$ cat src/rtl/cpu_pkg.sv
// Shared pipeline constants and types for the ID-stage hazard logic.
//   PIPE_DEPTH      : number of stages in the core pipeline
//   NUM_REGS_DEF    : default architectural register count
//   REG_ADDR_W_DEF  : default register address width
//   WB_LATENCY_DEF  : issue-to-writeback distance seen from ID
//   pc_state_e      : control-flow FSM states
package cpu_pkg;

  localparam int PIPE_DEPTH     = 5;
  localparam int NUM_REGS_DEF   = 32;
  localparam int REG_ADDR_W_DEF = 5;
  // Producer leaves ID and writes back in WB; the stages between ID and WB
  // (EX, MEM, WB) are the cycles a consumer has to wait.
  localparam int WB_LATENCY_DEF = PIPE_DEPTH - 2;

  typedef enum logic {
    IDLE    = 1'b0,
    WAIT_PC = 1'b1
  } pc_state_e;

  // 16-bit saturating increment used for the stall statistics counter.
  function automatic logic [15:0] sat_inc16(input logic [15:0] v);
    return (v == 16'hFFFF) ? v : v + 16'd1;
  endfunction

endpackage

$ cat src/rtl/pc_hazard_fsm.sv
// Control-flow hazard FSM. After a branch/call/ret is accepted it holds
// pc_hazard until the PC unit reports the resolved target, or until the
// wait has lasted PC_TIMEOUT unfrozen cycles, which raises a one-cycle
// pc_timeout_err and returns to IDLE.
//   clk, rst        : clock, async active-low reset
//   freeze          : pipeline freeze, holds the timer
//   start           : control instruction accepted this cycle
//   pc_update       : target resolved pulse (wins over timeout)
//   pc_hazard       : FSM is in WAIT_PC
//   pc_timeout_err  : one-cycle pulse on the cycle the wait expires
module pc_hazard_fsm
  import cpu_pkg::*;
#(
  parameter int PC_TIMEOUT = 15
) (
  input  logic clk,
  input  logic rst,
  input  logic freeze,
  input  logic start,
  input  logic pc_update,
  output logic pc_hazard,
  output logic pc_timeout_err
);

  localparam int TW = $clog2(PC_TIMEOUT + 1);

  pc_state_e       state_q, state_d;
  logic [TW-1:0]   timer_q, timer_d;

  always_ff @(posedge clk or negedge rst) begin
    if (!rst) begin
      state_q <= IDLE;
      timer_q <= '0;
    end else begin
      state_q <= state_d;
      timer_q <= timer_d;
    end
  end

  always_comb begin
    state_d        = state_q;
    timer_d        = timer_q;
    pc_timeout_err = 1'b0;
    case (state_q)
      IDLE: begin
        if (start) begin
          state_d = WAIT_PC;
          timer_d = '0;
        end
      end
      WAIT_PC: begin
        if (pc_update) begin
          state_d = IDLE;
        end else if (!freeze) begin
          // Gated by !freeze so a freeze parked on the last count does not
          // produce more than one pulse.
          if (timer_q == TW'(PC_TIMEOUT - 1)) begin
            pc_timeout_err = 1'b1;
            state_d        = IDLE;
          end else begin
            timer_d = timer_q + 1'b1;
          end
        end
      end
      default: state_d = IDLE;
    endcase
  end

  assign pc_hazard = (state_q == WAIT_PC);

endmodule

$ cat src/rtl/hazard_scoreboard.sv
// ID-stage hazard scoreboard. One countdown per architectural register
// marks an in-flight write; any enabled read port that addresses a nonzero
// counter stalls the front end. Control instructions hand off to
// pc_hazard_fsm, which holds PC_hazard until the target resolves.
//   clk, rst        : clock, async active-low reset
//   freeze          : whole-pipeline stall, holds all state
//   issue_*         : instruction currently in ID
//   rd_en, rd_addr  : per-port source reads (port i at [i*REG_ADDR_W +: REG_ADDR_W])
//   pc_update       : PC control target-resolved pulse
//   data_hazard     : stall IF/IFID, bubble IDEX
//   PC_hazard       : control hazard active
//   hazard_port     : per-port hit mask
//   pc_timeout_err  : WAIT_PC expired
//   stall_count     : saturating count of hazard cycles (frozen ones too)
module hazard_scoreboard
  import cpu_pkg::*;
#(
  parameter int NUM_REGS     = NUM_REGS_DEF,
  parameter int REG_ADDR_W   = REG_ADDR_W_DEF,
  parameter int NUM_RD_PORTS = 2,
  parameter int WB_LATENCY   = WB_LATENCY_DEF,
  parameter int PC_TIMEOUT   = 15,
  parameter int ZERO_REG     = 1
) (
  input  logic                               clk,
  input  logic                               rst,
  input  logic                               freeze,
  input  logic                               issue_valid,
  input  logic                               issue_wr_en,
  input  logic [REG_ADDR_W-1:0]              issue_rd,
  input  logic                               issue_ctrl,
  input  logic [NUM_RD_PORTS-1:0]            rd_en,
  input  logic [NUM_RD_PORTS*REG_ADDR_W-1:0] rd_addr,
  input  logic                               pc_update,
  output logic                               data_hazard,
  output logic                               PC_hazard,
  output logic [NUM_RD_PORTS-1:0]            hazard_port,
  output logic                               pc_timeout_err,
  output logic [15:0]                        stall_count
);

  localparam int CW   = $clog2(WB_LATENCY + 1);
  localparam int SPAN = 1 << REG_ADDR_W;

  logic [NUM_REGS-1:0][CW-1:0] cnt;
  logic [SPAN-1:0]             pend;
  logic                        accept, wr_go;

  // Pending bitmap padded out to the full address space so out-of-range
  // addresses read a constant zero instead of needing a bounds compare.
  always_comb begin
    pend = '0;
    for (int r = 0; r < NUM_REGS; r++) begin
      if (!(ZERO_REG != 0 && r == 0)) pend[r] = |cnt[r];
    end
  end

  for (genvar i = 0; i < NUM_RD_PORTS; i++) begin : g_port
    assign hazard_port[i] = rd_en[i] & pend[rd_addr[i*REG_ADDR_W +: REG_ADDR_W]];
  end

  assign data_hazard = |hazard_port;
  assign accept      = issue_valid & ~freeze & ~data_hazard & ~PC_hazard;
  assign wr_go       = accept & issue_wr_en &
                       ~(ZERO_REG != 0 && issue_rd == '0);

  // A reload overrides the decrement: with fixed latency the newest
  // writer of a register is always the last to reach writeback.
  always_ff @(posedge clk or negedge rst) begin
    if (!rst) begin
      cnt <= '0;
    end else if (!freeze) begin
      for (int r = 0; r < NUM_REGS; r++) begin
        if (wr_go && issue_rd == REG_ADDR_W'(r))
          cnt[r] <= CW'(WB_LATENCY);
        else if (cnt[r] != '0)
          cnt[r] <= cnt[r] - 1'b1;
      end
    end
  end

  always_ff @(posedge clk or negedge rst) begin
    if (!rst)                          stall_count <= '0;
    else if (data_hazard | PC_hazard)  stall_count <= sat_inc16(stall_count);
  end

  pc_hazard_fsm #(
    .PC_TIMEOUT (PC_TIMEOUT)
  ) u_pc_fsm (
    .clk            (clk),
    .rst            (rst),
    .freeze         (freeze),
    .start          (accept & issue_ctrl),
    .pc_update      (pc_update),
    .pc_hazard      (PC_hazard),
    .pc_timeout_err (pc_timeout_err)
  );

endmodule

$ cat config.mk
export PLATFORM = ihp-sg13g2
export DESIGN_NAME = hazard_scoreboard
export DESIGN_NICKNAME = d
export VERILOG_FILES = /design/src/rtl/cpu_pkg.sv /design/src/rtl/pc_hazard_fsm.sv /design/src/rtl/hazard_scoreboard.sv
export SDC_FILE = /design/constraint.sdc
export NUM_CORES = 1
export LEC_CHECK = 0
export BUFFER_PORTS_ARGS = -buffer_cell sg13g2_buf_2
export CORE_MARGIN = 35
export CORE_UTILIZATION = 40
export DETAILED_ROUTE_END_ITERATION = 10
export GPL_TIMING_DRIVEN = 0
export PLACE_DENSITY_LB_ADDON = 0.2
export SLEW_MARGIN = 10
export SYNTH_ARGS = -nofsm -noshare
export SYNTH_HDL_FRONTEND = slang
export SYNTH_SLANG_ARGS = --single-unit
$ cat constraint.sdc
create_clock -name clk -period 2.69 [get_ports clk]
set_clock_uncertainty 0.2 [all_clocks]
set_input_delay 0.6725 -clock clk [delete_from_list [all_inputs] [get_ports clk]]
set_output_delay 0.6725 -clock clk [all_outputs]
set_load 0.01 [all_outputs]
==> metrics.txt, run 1 <==
# TYPE chip_impl_metric gauge
chip_impl_metric{name="final_layout_size_suffix_gt1_share",unit="%"} 15.2
chip_impl_metric{name="die_width",unit="µm"} 215
chip_impl_metric{name="setup_ws",unit="ns"} -0.0485
chip_impl_info{name="rsz0062_at_grt",value="true"} 1
chip_impl_info{name="path_delay_family",value="compound AO/OA/AOI/OAI gates"} 1
chip_impl_metric{name="crit_path_buffers_inverters",unit=""} 3
chip_impl_metric{name="routed_via_density",unit=""} 6.52
chip_impl_metric{name="yosys_reg_bits",unit=""} 83
chip_impl_metric{name="timing.final.hold_violations",unit=""} 0
chip_impl_metric{name="worst_r2r_path_depth",unit=""} 13
chip_impl_metric{name="crit_fanout",unit=""} 8
chip_impl_metric{name="clk_transition_reported_paths",unit="ns"} 0.03
chip_impl_metric{name="fanout_violations",unit=""} 1
chip_impl_metric{name="ctsHoldBuffers",unit=""} 0
chip_impl_info{name="timing_worst_setup_path_type",value="in2out"} 1
chip_impl_info{name="endpoint_kind",value="output port"} 1
chip_impl_metric{name="initialDrtViolationCount",unit=""} 273
chip_impl_metric{name="detail_route.drc_violations",unit=""} 0
chip_impl_metric{name="drt_pre_antenna_iters",unit=""} 4
chip_impl_metric{name="cts_htree_levels",unit=""} 4
chip_impl_metric{name="biggest_cell_delay_along_the_critical_path",unit="ns"} 0.32
chip_impl_metric{name="metal2Wirelength",unit="µm"} 9070
chip_impl_metric{name="metal4WireLength",unit="µm"} 306
chip_impl_metric{name="ys_warn_count",unit=""} 1
chip_impl_metric{name="reg2reg_slack",unit="ns"} 0.35
chip_impl_metric{name="area_growth",unit="%"} 19.7
chip_impl_metric{name="global_route_wire_length_before_repair",unit="µm"} 28400
chip_impl_metric{name="clkLatencyLatePin",unit="ns"} 0.30
chip_impl_metric{name="drv.max_cap_violation_count",unit=""} 0
chip_impl_metric{name="route.final.wire_length",unit="µm"} 18700
chip_impl_info{name="failing_checks",value="fanout limit, setup timing"} 1
chip_impl_metric{name="syn_avg_cell_area",unit="µm²"} 17.0
chip_impl_metric{name="clkSinkCount",unit=""} 83
chip_impl_info{name="tritoncts",value="built"} 1
chip_impl_metric{name="worst_ep_required_time",unit="ns"} 1.82
chip_impl_metric{name="die_area",unit="mm²"} 0.0460
chip_impl_metric{name="io_pins",unit=""} 45
chip_impl_metric{name="leakagePower",unit="nW"} 701
chip_impl_metric{name="netlist-cell-type-count",unit=""} 36
chip_impl_metric{name="power.density_cell_area",unit="mW/mm²"} 352
chip_impl_info{name="timing.critical_path.from_type",value="primary input"} 1
chip_impl_metric{name="wl_per_cell",unit="µm"} 30.9
chip_impl_metric{name="placementRows",unit=""} 37
chip_impl_info{name="root_buffer",value="sg13g2_buf_8"} 1
chip_impl_metric{name="final.min_clock_period",unit="ns"} 2.74
chip_impl_info{name="highest-signal-layer",value="Metal4"} 1
chip_impl_metric{name="fillCellCount",unit=""} 1168
chip_impl_metric{name="cts_buffer_depth",unit=""} 2
chip_impl_metric{name="synth_seq_area_share",unit="%"} 48.7
chip_impl_metric{name="max-slew-margin-rel",unit="%"} 85.8
chip_impl_metric{name="grt_antenna_before_repair",unit=""} 0
chip_impl_metric{name="finish.net_count",unit=""} 617
chip_impl_info{name="timing.hold.worst_endpoint",value="stall_count[3]"} 1
chip_impl_metric{name="antennaDiodeCount",unit=""} 0
chip_impl_metric{name="synth_nets",unit=""} 516
chip_impl_metric{name="synth_simple_gate_area_share",unit="%"} 18.5
chip_impl_metric{name="final-seq-area",unit="mm²"} 0.00407
chip_impl_metric{name="fmaxAchievable",unit="MHz"} 365
chip_impl_metric{name="grt_start_max_net_pins",unit=""} 17
chip_impl_info{name="run_status",value="finished, violations left"} 1
chip_impl_info{name="crit_path_cell_trace",value="buf_4 > buf_8 > nor2b_2 > a21oi_1 > a221oi_1 > nor2_1 > a221oi_1 > or2_2 > buf_8"} 1
chip_impl_metric{name="worst_margin_pin_slew",unit="ns"} 0.355
chip_impl_info{name="cpMaxStageDelayCell",value="sg13g2_a221oi_1"} 1
chip_impl_metric{name="hpwl",unit="µm"} 14100
chip_impl_metric{name="area_of_the_multi_input_gates",unit="mm²"} 0.00363
chip_impl_info{name="reg2reg_to",value="cnt[5]"} 1
chip_impl_metric{name="initial_core_utilization",unit="%"} 41.3
chip_impl_metric{name="synthXorXnorAreaFrac",unit="%"} 2.26
chip_impl_metric{name="holdWs",unit="ns"} 0.0921
chip_impl_info{name="synth_flop_cell",value="sg13g2_dfrbpq_1"} 1
chip_impl_info{name="holdCritStartpoint",value="stall_count[3]"} 1
chip_impl_info{name="main_combinational_cell_family_by_area_after_synthesis",value="simple AND/OR/NAND/NOR gates"} 1
chip_impl_metric{name="timing.final.setup_violations",unit=""} 2
chip_impl_info{name="timing.hold.worst.class",value="reg2reg"} 1
chip_impl_metric{name="worst_endpoint_data_arrival_time",unit="ns"} 1.87
chip_impl_metric{name="synth_cells",unit=""} 492
chip_impl_metric{name="grt_pass1_vias",unit=""} 4098
chip_impl_metric{name="final_worst_path_cycle_share",unit="%"} 102
chip_impl_metric{name="holdPathStages",unit=""} 1
chip_impl_metric{name="metal3_length",unit="µm"} 9320
chip_impl_metric{name="port-buffer-count",unit=""} 36
chip_impl_metric{name="tritoncts.num_buffers",unit=""} 17
chip_impl_metric{name="muxShareOfSynthArea",unit="%"} 7.06
chip_impl_metric{name="core_area",unit="mm²"} 0.0202
chip_impl_info{name="r2r-start",value="cnt[40]"} 1
chip_impl_metric{name="synth_area",unit="mm²"} 0.00836
chip_impl_metric{name="tap_cells",unit=""} 0
chip_impl_metric{name="slew_violations",unit=""} 0
chip_impl_metric{name="globalRouteOverflowTotal",unit=""} 0
chip_impl_metric{name="maximum_vdd_drop",unit="µV"} 3160
chip_impl_metric{name="dr_total_vias",unit=""} 3939
chip_impl_metric{name="dp_worst_setup_slack",unit="ns"} -0.310
chip_impl_metric{name="finalWeightedCongestion",unit=""} 0.543
chip_impl_metric{name="grt_usage",unit="%"} 5.49
chip_impl_metric{name="dieHeight",unit="µm"} 215
chip_impl_metric{name="ant_nets",unit=""} 0
chip_impl_metric{name="synth-compound-area-share",unit="%"} 15.6
==> stage by stage <==
stage	instance area [µm²]	instances	power (mW)	TNS (ns)	utilization, %
after detailed placement	8930	562	2.19	-12.25	44.2
after global placement	8680	528	2.17	-0.229	43.0
final	10000	604	3.52	-0.0712	49.5
after global routing	10000	604	3.63	-0.278	49.5
after floorplan	8360	492	2.03	0	-
after CTS	9890	598	3.53	-0.0160	48.9
==> cells by family (layout without fill, tap and decap cells) <==
group | count (synthesis) | after routing
AO/OA/AOI/OAI | 140 | 140
AND/OR/NAND/NOR | 162 | 162
flip-flops | 83 | 83
XOR/XNOR | 13 | 13
buffers and inverters | 77 | 189
multiplexers | 17 | 17
==> worst max-delay path by stage <==
stage / start / endpoint / slack (ns) / cells past startpoint
floorplan: rd_addr[1] / data_hazard / 0.23 / 6
detailed placement: rd_addr[1] / data_hazard / -0.31 / 8
CTS: rd_addr[5] / data_hazard / -0.02 / 8
global placement: rd_addr[5] / data_hazard / -0.16 / 8
global route: rd_addr[0] / data_hazard / -0.13 / 9
finish: rd_addr[0] / data_hazard / -0.05 / 9
==> cell usage after synthesis, drive strengths merged, types with 7 or more instances <==
cell    count  share of area [%]
o21ai      98                 11
dfrbpq     83                 49
buf        40                5.4
inv        37                2.5
nor3       36                4.1
a21oi      34                3.7
nor2       33                3.0
or2        19                2.1
nand3      16                1.7
mux4       14                6.4
nor2b      13                1.4
nand2       9               0.78
nand4       8                1.0
xor2        7                1.2
==> repair_timing <==
item	4_1_cts	5_1_grt
gates resized for setup	12	6
pin swaps	6	10
setup buffers	6	6
endpoints found under the setup margin	3	9
==> cell usage in the layout, fill, tap and decap left out, types with 2 or more instances in the layout <==
| master | netlist | routed |
|---|---|---|
| sg13g2_a22oi_1 | 3 | 3 |
| sg13g2_or2_2 | 4 | 4 |
| sg13g2_mux2_1 | 2 | 2 |
| sg13g2_dfrbpq_1 | 83 | 83 |
| sg13g2_xnor2_1 | 6 | 6 |
| sg13g2_nor4_2 | 5 | 5 |
| sg13g2_buf_1 | 22 | 64 |
| sg13g2_a221oi_1 | 4 | 4 |
| sg13g2_and2_1 | 6 | 6 |
| sg13g2_nor3_2 | 2 | 2 |
| sg13g2_nor3_1 | 34 | 34 |
| sg13g2_nand4_1 | 8 | 8 |
| sg13g2_o21ai_1 | 98 | 98 |
| sg13g2_xor2_1 | 7 | 7 |
| sg13g2_buf_2 | 8 | 42 |
| sg13g2_nand2b_1 | 5 | 5 |
| sg13g2_and3_1 | 3 | 3 |
| sg13g2_or2_1 | 15 | 15 |
| sg13g2_inv_1 | 36 | 49 |
| sg13g2_buf_16 | 1 | 19 |
| sg13g2_a21oi_1 | 34 | 34 |
| sg13g2_nand2_1 | 9 | 9 |
| sg13g2_buf_4 | 4 | 4 |
| sg13g2_or3_1 | 2 | 2 |
| sg13g2_buf_8 | 5 | 10 |
| sg13g2_nor2_2 | 2 | 2 |
| sg13g2_nor2_1 | 31 | 31 |
| sg13g2_nand3b_1 | 5 | 5 |
| sg13g2_nor2b_1 | 13 | 12 |
| sg13g2_nand3_1 | 16 | 16 |
| sg13g2_mux4_1 | 14 | 14 |
==> report_power, final <==
part | total [mW] | internal, mW | switching [mW]
registers | 1.85 | 1.79 | 0.0627
logic | 0.340 | 0.168 | 0.173
clock network | 1.33 | 0.904 | 0.425
total | 3.52 | 2.86 | 0.660
==> area by class of cell <==
class                           count  area share, %
Timing Repair Buffer               82           7.98
Multi-Input combinational cell    332           36.3
Inverter                           37           2.30
Sequential cell                    83           40.7
Clock inverter                     13          0.708
Buffer                             40           4.54
Clock buffer                       17           7.49
==> layer usage <==
metal	track usage (%)	vias up
Metal1	-	2021
Metal2	12.1	1862
Metal3	9.97	56
Metal4	0.0476	0
Metal5	0	-
==> sequential cells by signal, summed over array words and instances, names as in the netlist <==
name	flops
cnt	62
u_pc_fsm.timer_q	4
u_pc_fsm.pc_hazard	1
stall_count	16
No activity file was read; power rests on OpenSTA's default activity.
==> run 2, diff against run 1 <==
--- a/config.mk
+++ b/config.mk
@@ -11,6 +11,7 @@
 export DETAILED_ROUTE_END_ITERATION = 10
 export GPL_TIMING_DRIVEN = 0
 export PLACE_DENSITY_LB_ADDON = 0.2
+export RECOVER_POWER = 100
 export SLEW_MARGIN = 10
 export SYNTH_ARGS = -nofsm -noshare
 export SYNTH_HDL_FRONTEND = slang
==> metrics.txt, run 2 (synthesis gave the netlist of run 1 again) <==
# TYPE chip_impl_metric gauge
chip_impl_info{name="max_flop_register",value="cnt"} 1
chip_impl_metric{name="fmaxAchievable",unit="MHz"} 365
chip_impl_metric{name="grt_usage",unit="%"} 5.49
chip_impl_metric{name="crit_fanout",unit=""} 8
chip_impl_metric{name="core_area",unit="mm²"} 0.0202
chip_impl_metric{name="ant_nets",unit=""} 0
chip_impl_metric{name="hpwl",unit="µm"} 14100
chip_impl_info{name="root_buffer",value="sg13g2_buf_8"} 1
chip_impl_metric{name="cts_buffer_depth",unit=""} 2
chip_impl_metric{name="die_width",unit="µm"} 215
chip_impl_info{name="endpoint_kind",value="output port"} 1
chip_impl_metric{name="global_route_wire_length_before_repair",unit="µm"} 28400
chip_impl_metric{name="antennaDiodeCount",unit=""} 0
chip_impl_metric{name="worst_margin_pin_slew",unit="ns"} 0.352
chip_impl_metric{name="timing.final.setup_violations",unit=""} 2
chip_impl_metric{name="final_layout_size_suffix_gt1_share",unit="%"} 10.8
chip_impl_metric{name="fillCellCount",unit=""} 1179
chip_impl_info{name="run_status",value="finished, violations left"} 1
chip_impl_metric{name="wl_per_cell",unit="µm"} 30.9
chip_impl_info{name="largestRegisters",value="cnt: 62 flops, stall_count: 16 flops, u_pc_fsm.timer_q: 4 flops"} 1
chip_impl_metric{name="maximum_vdd_drop",unit="µV"} 3170
chip_impl_metric{name="fanout_violations",unit=""} 1
chip_impl_metric{name="worst_endpoint_data_arrival_time",unit="ns"} 1.86
chip_impl_metric{name="drt_pre_antenna_iters",unit=""} 4
chip_impl_metric{name="final.min_clock_period",unit="ns"} 2.74
chip_impl_info{name="timing_worst_setup_path_type",value="in2out"} 1
chip_impl_info{name="rsz0062_at_grt",value="true"} 1
chip_impl_metric{name="worst_ep_required_time",unit="ns"} 1.82
chip_impl_metric{name="tritoncts.num_buffers",unit=""} 17
chip_impl_metric{name="initial_core_utilization",unit="%"} 41.3
chip_impl_metric{name="clk_transition_reported_paths",unit="ns"} 0.03
chip_impl_metric{name="area_of_the_multi_input_gates",unit="mm²"} 0.00359
chip_impl_metric{name="clkSinkCount",unit=""} 83
chip_impl_info{name="failing_checks",value="fanout limit, setup timing"} 1
chip_impl_metric{name="placementRows",unit=""} 37
chip_impl_info{name="tritoncts",value="built"} 1
chip_impl_metric{name="port-buffer-count",unit=""} 36
chip_impl_metric{name="power.density_cell_area",unit="mW/mm²"} 353
chip_impl_metric{name="finalWeightedCongestion",unit=""} 0.543
chip_impl_info{name="timing.critical_path.from_type",value="primary input"} 1
chip_impl_info{name="holdCritStartpoint",value="stall_count[3]"} 1
chip_impl_metric{name="final-seq-area",unit="mm²"} 0.00407
chip_impl_metric{name="io_pins",unit=""} 45
chip_impl_metric{name="grt_start_max_net_pins",unit=""} 17
chip_impl_info{name="r2r-start",value="cnt[40]"} 1
chip_impl_metric{name="timing.final.hold_violations",unit=""} 0
chip_impl_metric{name="final.setup.tns",unit="ns"} -0.0669
chip_impl_metric{name="dp_worst_setup_slack",unit="ns"} -0.310
chip_impl_metric{name="dieHeight",unit="µm"} 215
chip_impl_metric{name="finish.net_count",unit=""} 617
chip_impl_metric{name="drv.max_cap_violation_count",unit=""} 0
chip_impl_metric{name="leakagePower",unit="nW"} 705
chip_impl_metric{name="slew_violations",unit=""} 0
chip_impl_metric{name="route.final.wire_length",unit="µm"} 18700
chip_impl_metric{name="detail_route.drc_violations",unit=""} 0
chip_impl_metric{name="globalRouteOverflowTotal",unit=""} 0
chip_impl_metric{name="max-slew-margin-rel",unit="%"} 85.9
chip_impl_metric{name="tap_cells",unit=""} 0
chip_impl_info{name="crit_path_cell_trace",value="buf_4 > buf_8 > nor2b_2 > a21oi_1 > a221oi_1 > nor2_1 > a221oi_1 > or2_2 > buf_8"} 1
chip_impl_metric{name="largest_register_ffs",unit=""} 62
chip_impl_info{name="most-common-layout-cells",value="98 x sg13g2_o21ai_1, 86 x sg13g2_buf_1, 83 x sg13g2_dfrbpq_1"} 1
chip_impl_metric{name="biggest_cell_delay_along_the_critical_path",unit="ns"} 0.32
chip_impl_metric{name="grt_pass1_vias",unit=""} 4098
chip_impl_metric{name="initialDrtViolationCount",unit=""} 227
chip_impl_metric{name="clkLatencyLatePin",unit="ns"} 0.30
chip_impl_metric{name="routed_via_density",unit=""} 6.53
chip_impl_metric{name="ctsHoldBuffers",unit=""} 0
chip_impl_metric{name="cts_htree_levels",unit=""} 4
chip_impl_info{name="critical_path.startpoint",value="rd_addr[0]"} 1
chip_impl_metric{name="area_growth",unit="%"} 18.7
chip_impl_metric{name="setup_ws",unit="ns"} -0.0464
chip_impl_info{name="timing.hold.worst.class",value="reg2reg"} 1
chip_impl_metric{name="die_area",unit="mm²"} 0.0460
chip_impl_metric{name="dr_total_vias",unit=""} 3945
chip_impl_metric{name="final_worst_path_cycle_share",unit="%"} 102
chip_impl_metric{name="grt_antenna_before_repair",unit=""} 0
chip_impl_info{name="cpMaxStageDelayCell",value="sg13g2_a221oi_1"} 1
chip_impl_info{name="layout.cells.most_common",value="sg13g2_o21ai_1"} 1
==> run 2: cell count changes in the layout (fill, tap and decap cells not counted) <==
cell,change
sg13g2_buf_2,-22
sg13g2_nor4_1,+3
sg13g2_nor4_2,-3
sg13g2_nor3_2,-2
sg13g2_nor3_1,+2
sg13g2_buf_1,+22
==> run 2: repair_timing <==
| action | CTS | global route |
|---|---|---|
| pin swaps | 6 | 10 |
| resized for setup | 12 | 6 |
| endpoints found under the hold margin | 0 | 0 |
| endpoints found under the setup margin | 3 | 9 |
| setup buffers | 6 | 6 |
==> run 2: metal layers <==
metal	wire, µm	GRT usage (%)	vias to the layer above
Metal1	-	-	2018
Metal4	435	0.0476	0
Metal5	0	0	-
Metal3	9330	9.97	64
Metal2	8920	12.1	1863
==> run 2: cell type report <==
class,count,share of cell area [%]
flip-flops and latches,83,41.0
multi-input cells,332,36.2
repair buffers,82,7.72
clock buffers,17,7.56
plain buffers,40,4.50
inverters,37,2.32
clock inverters,13,0.714
==> run 2: power by group <==
| part | switching (mW) | total (mW) | internal, mW |
|---|---|---|---|
| clock network | 0.426 | 1.33 | 0.904 |
| logic | 0.169 | 0.323 | 0.154 |
| registers | 0.0619 | 1.85 | 1.79 |
| total | 0.657 | 3.50 | 2.84 |
==> run 2: path summary, 6_finish.rpt <==
path	to	slack [ns]	depth (start not counted)
max	data_hazard	-0.05	9
min	stall_count[3]	0.09	1
max reg2reg	cnt[5]	0.25	13
min reg2reg	stall_count[3]	0.09	1
max in group asynchronous	cnt[9]	1.14	4
min in group asynchronous	cnt[7]	0.59	2
==> run 2: per-stage QoR <==
step                utilization (%)  area (µm²)  hold slack (ns)  total power, mW  instances
global placement               43.0        8680           0.0775             2.17        528
global route                   49.1        9910            0.117             3.61        604
floorplan                         -        8360           0.0780             2.03        492
finish                         49.1        9910           0.0921             3.50        604
detailed placement             44.2        8930           0.0891             2.19        562
CTS                            48.9        9890           0.0973             3.53        598
==> run 2: worst max-delay path, delay by kind of cell <==
| family | cells | cell delay (ns) |
|---|---|---|
| compound gates | 3 | 0.57 |
| simple gates | 3 | 0.38 |
| buf+inv | 3 | 0.23 |
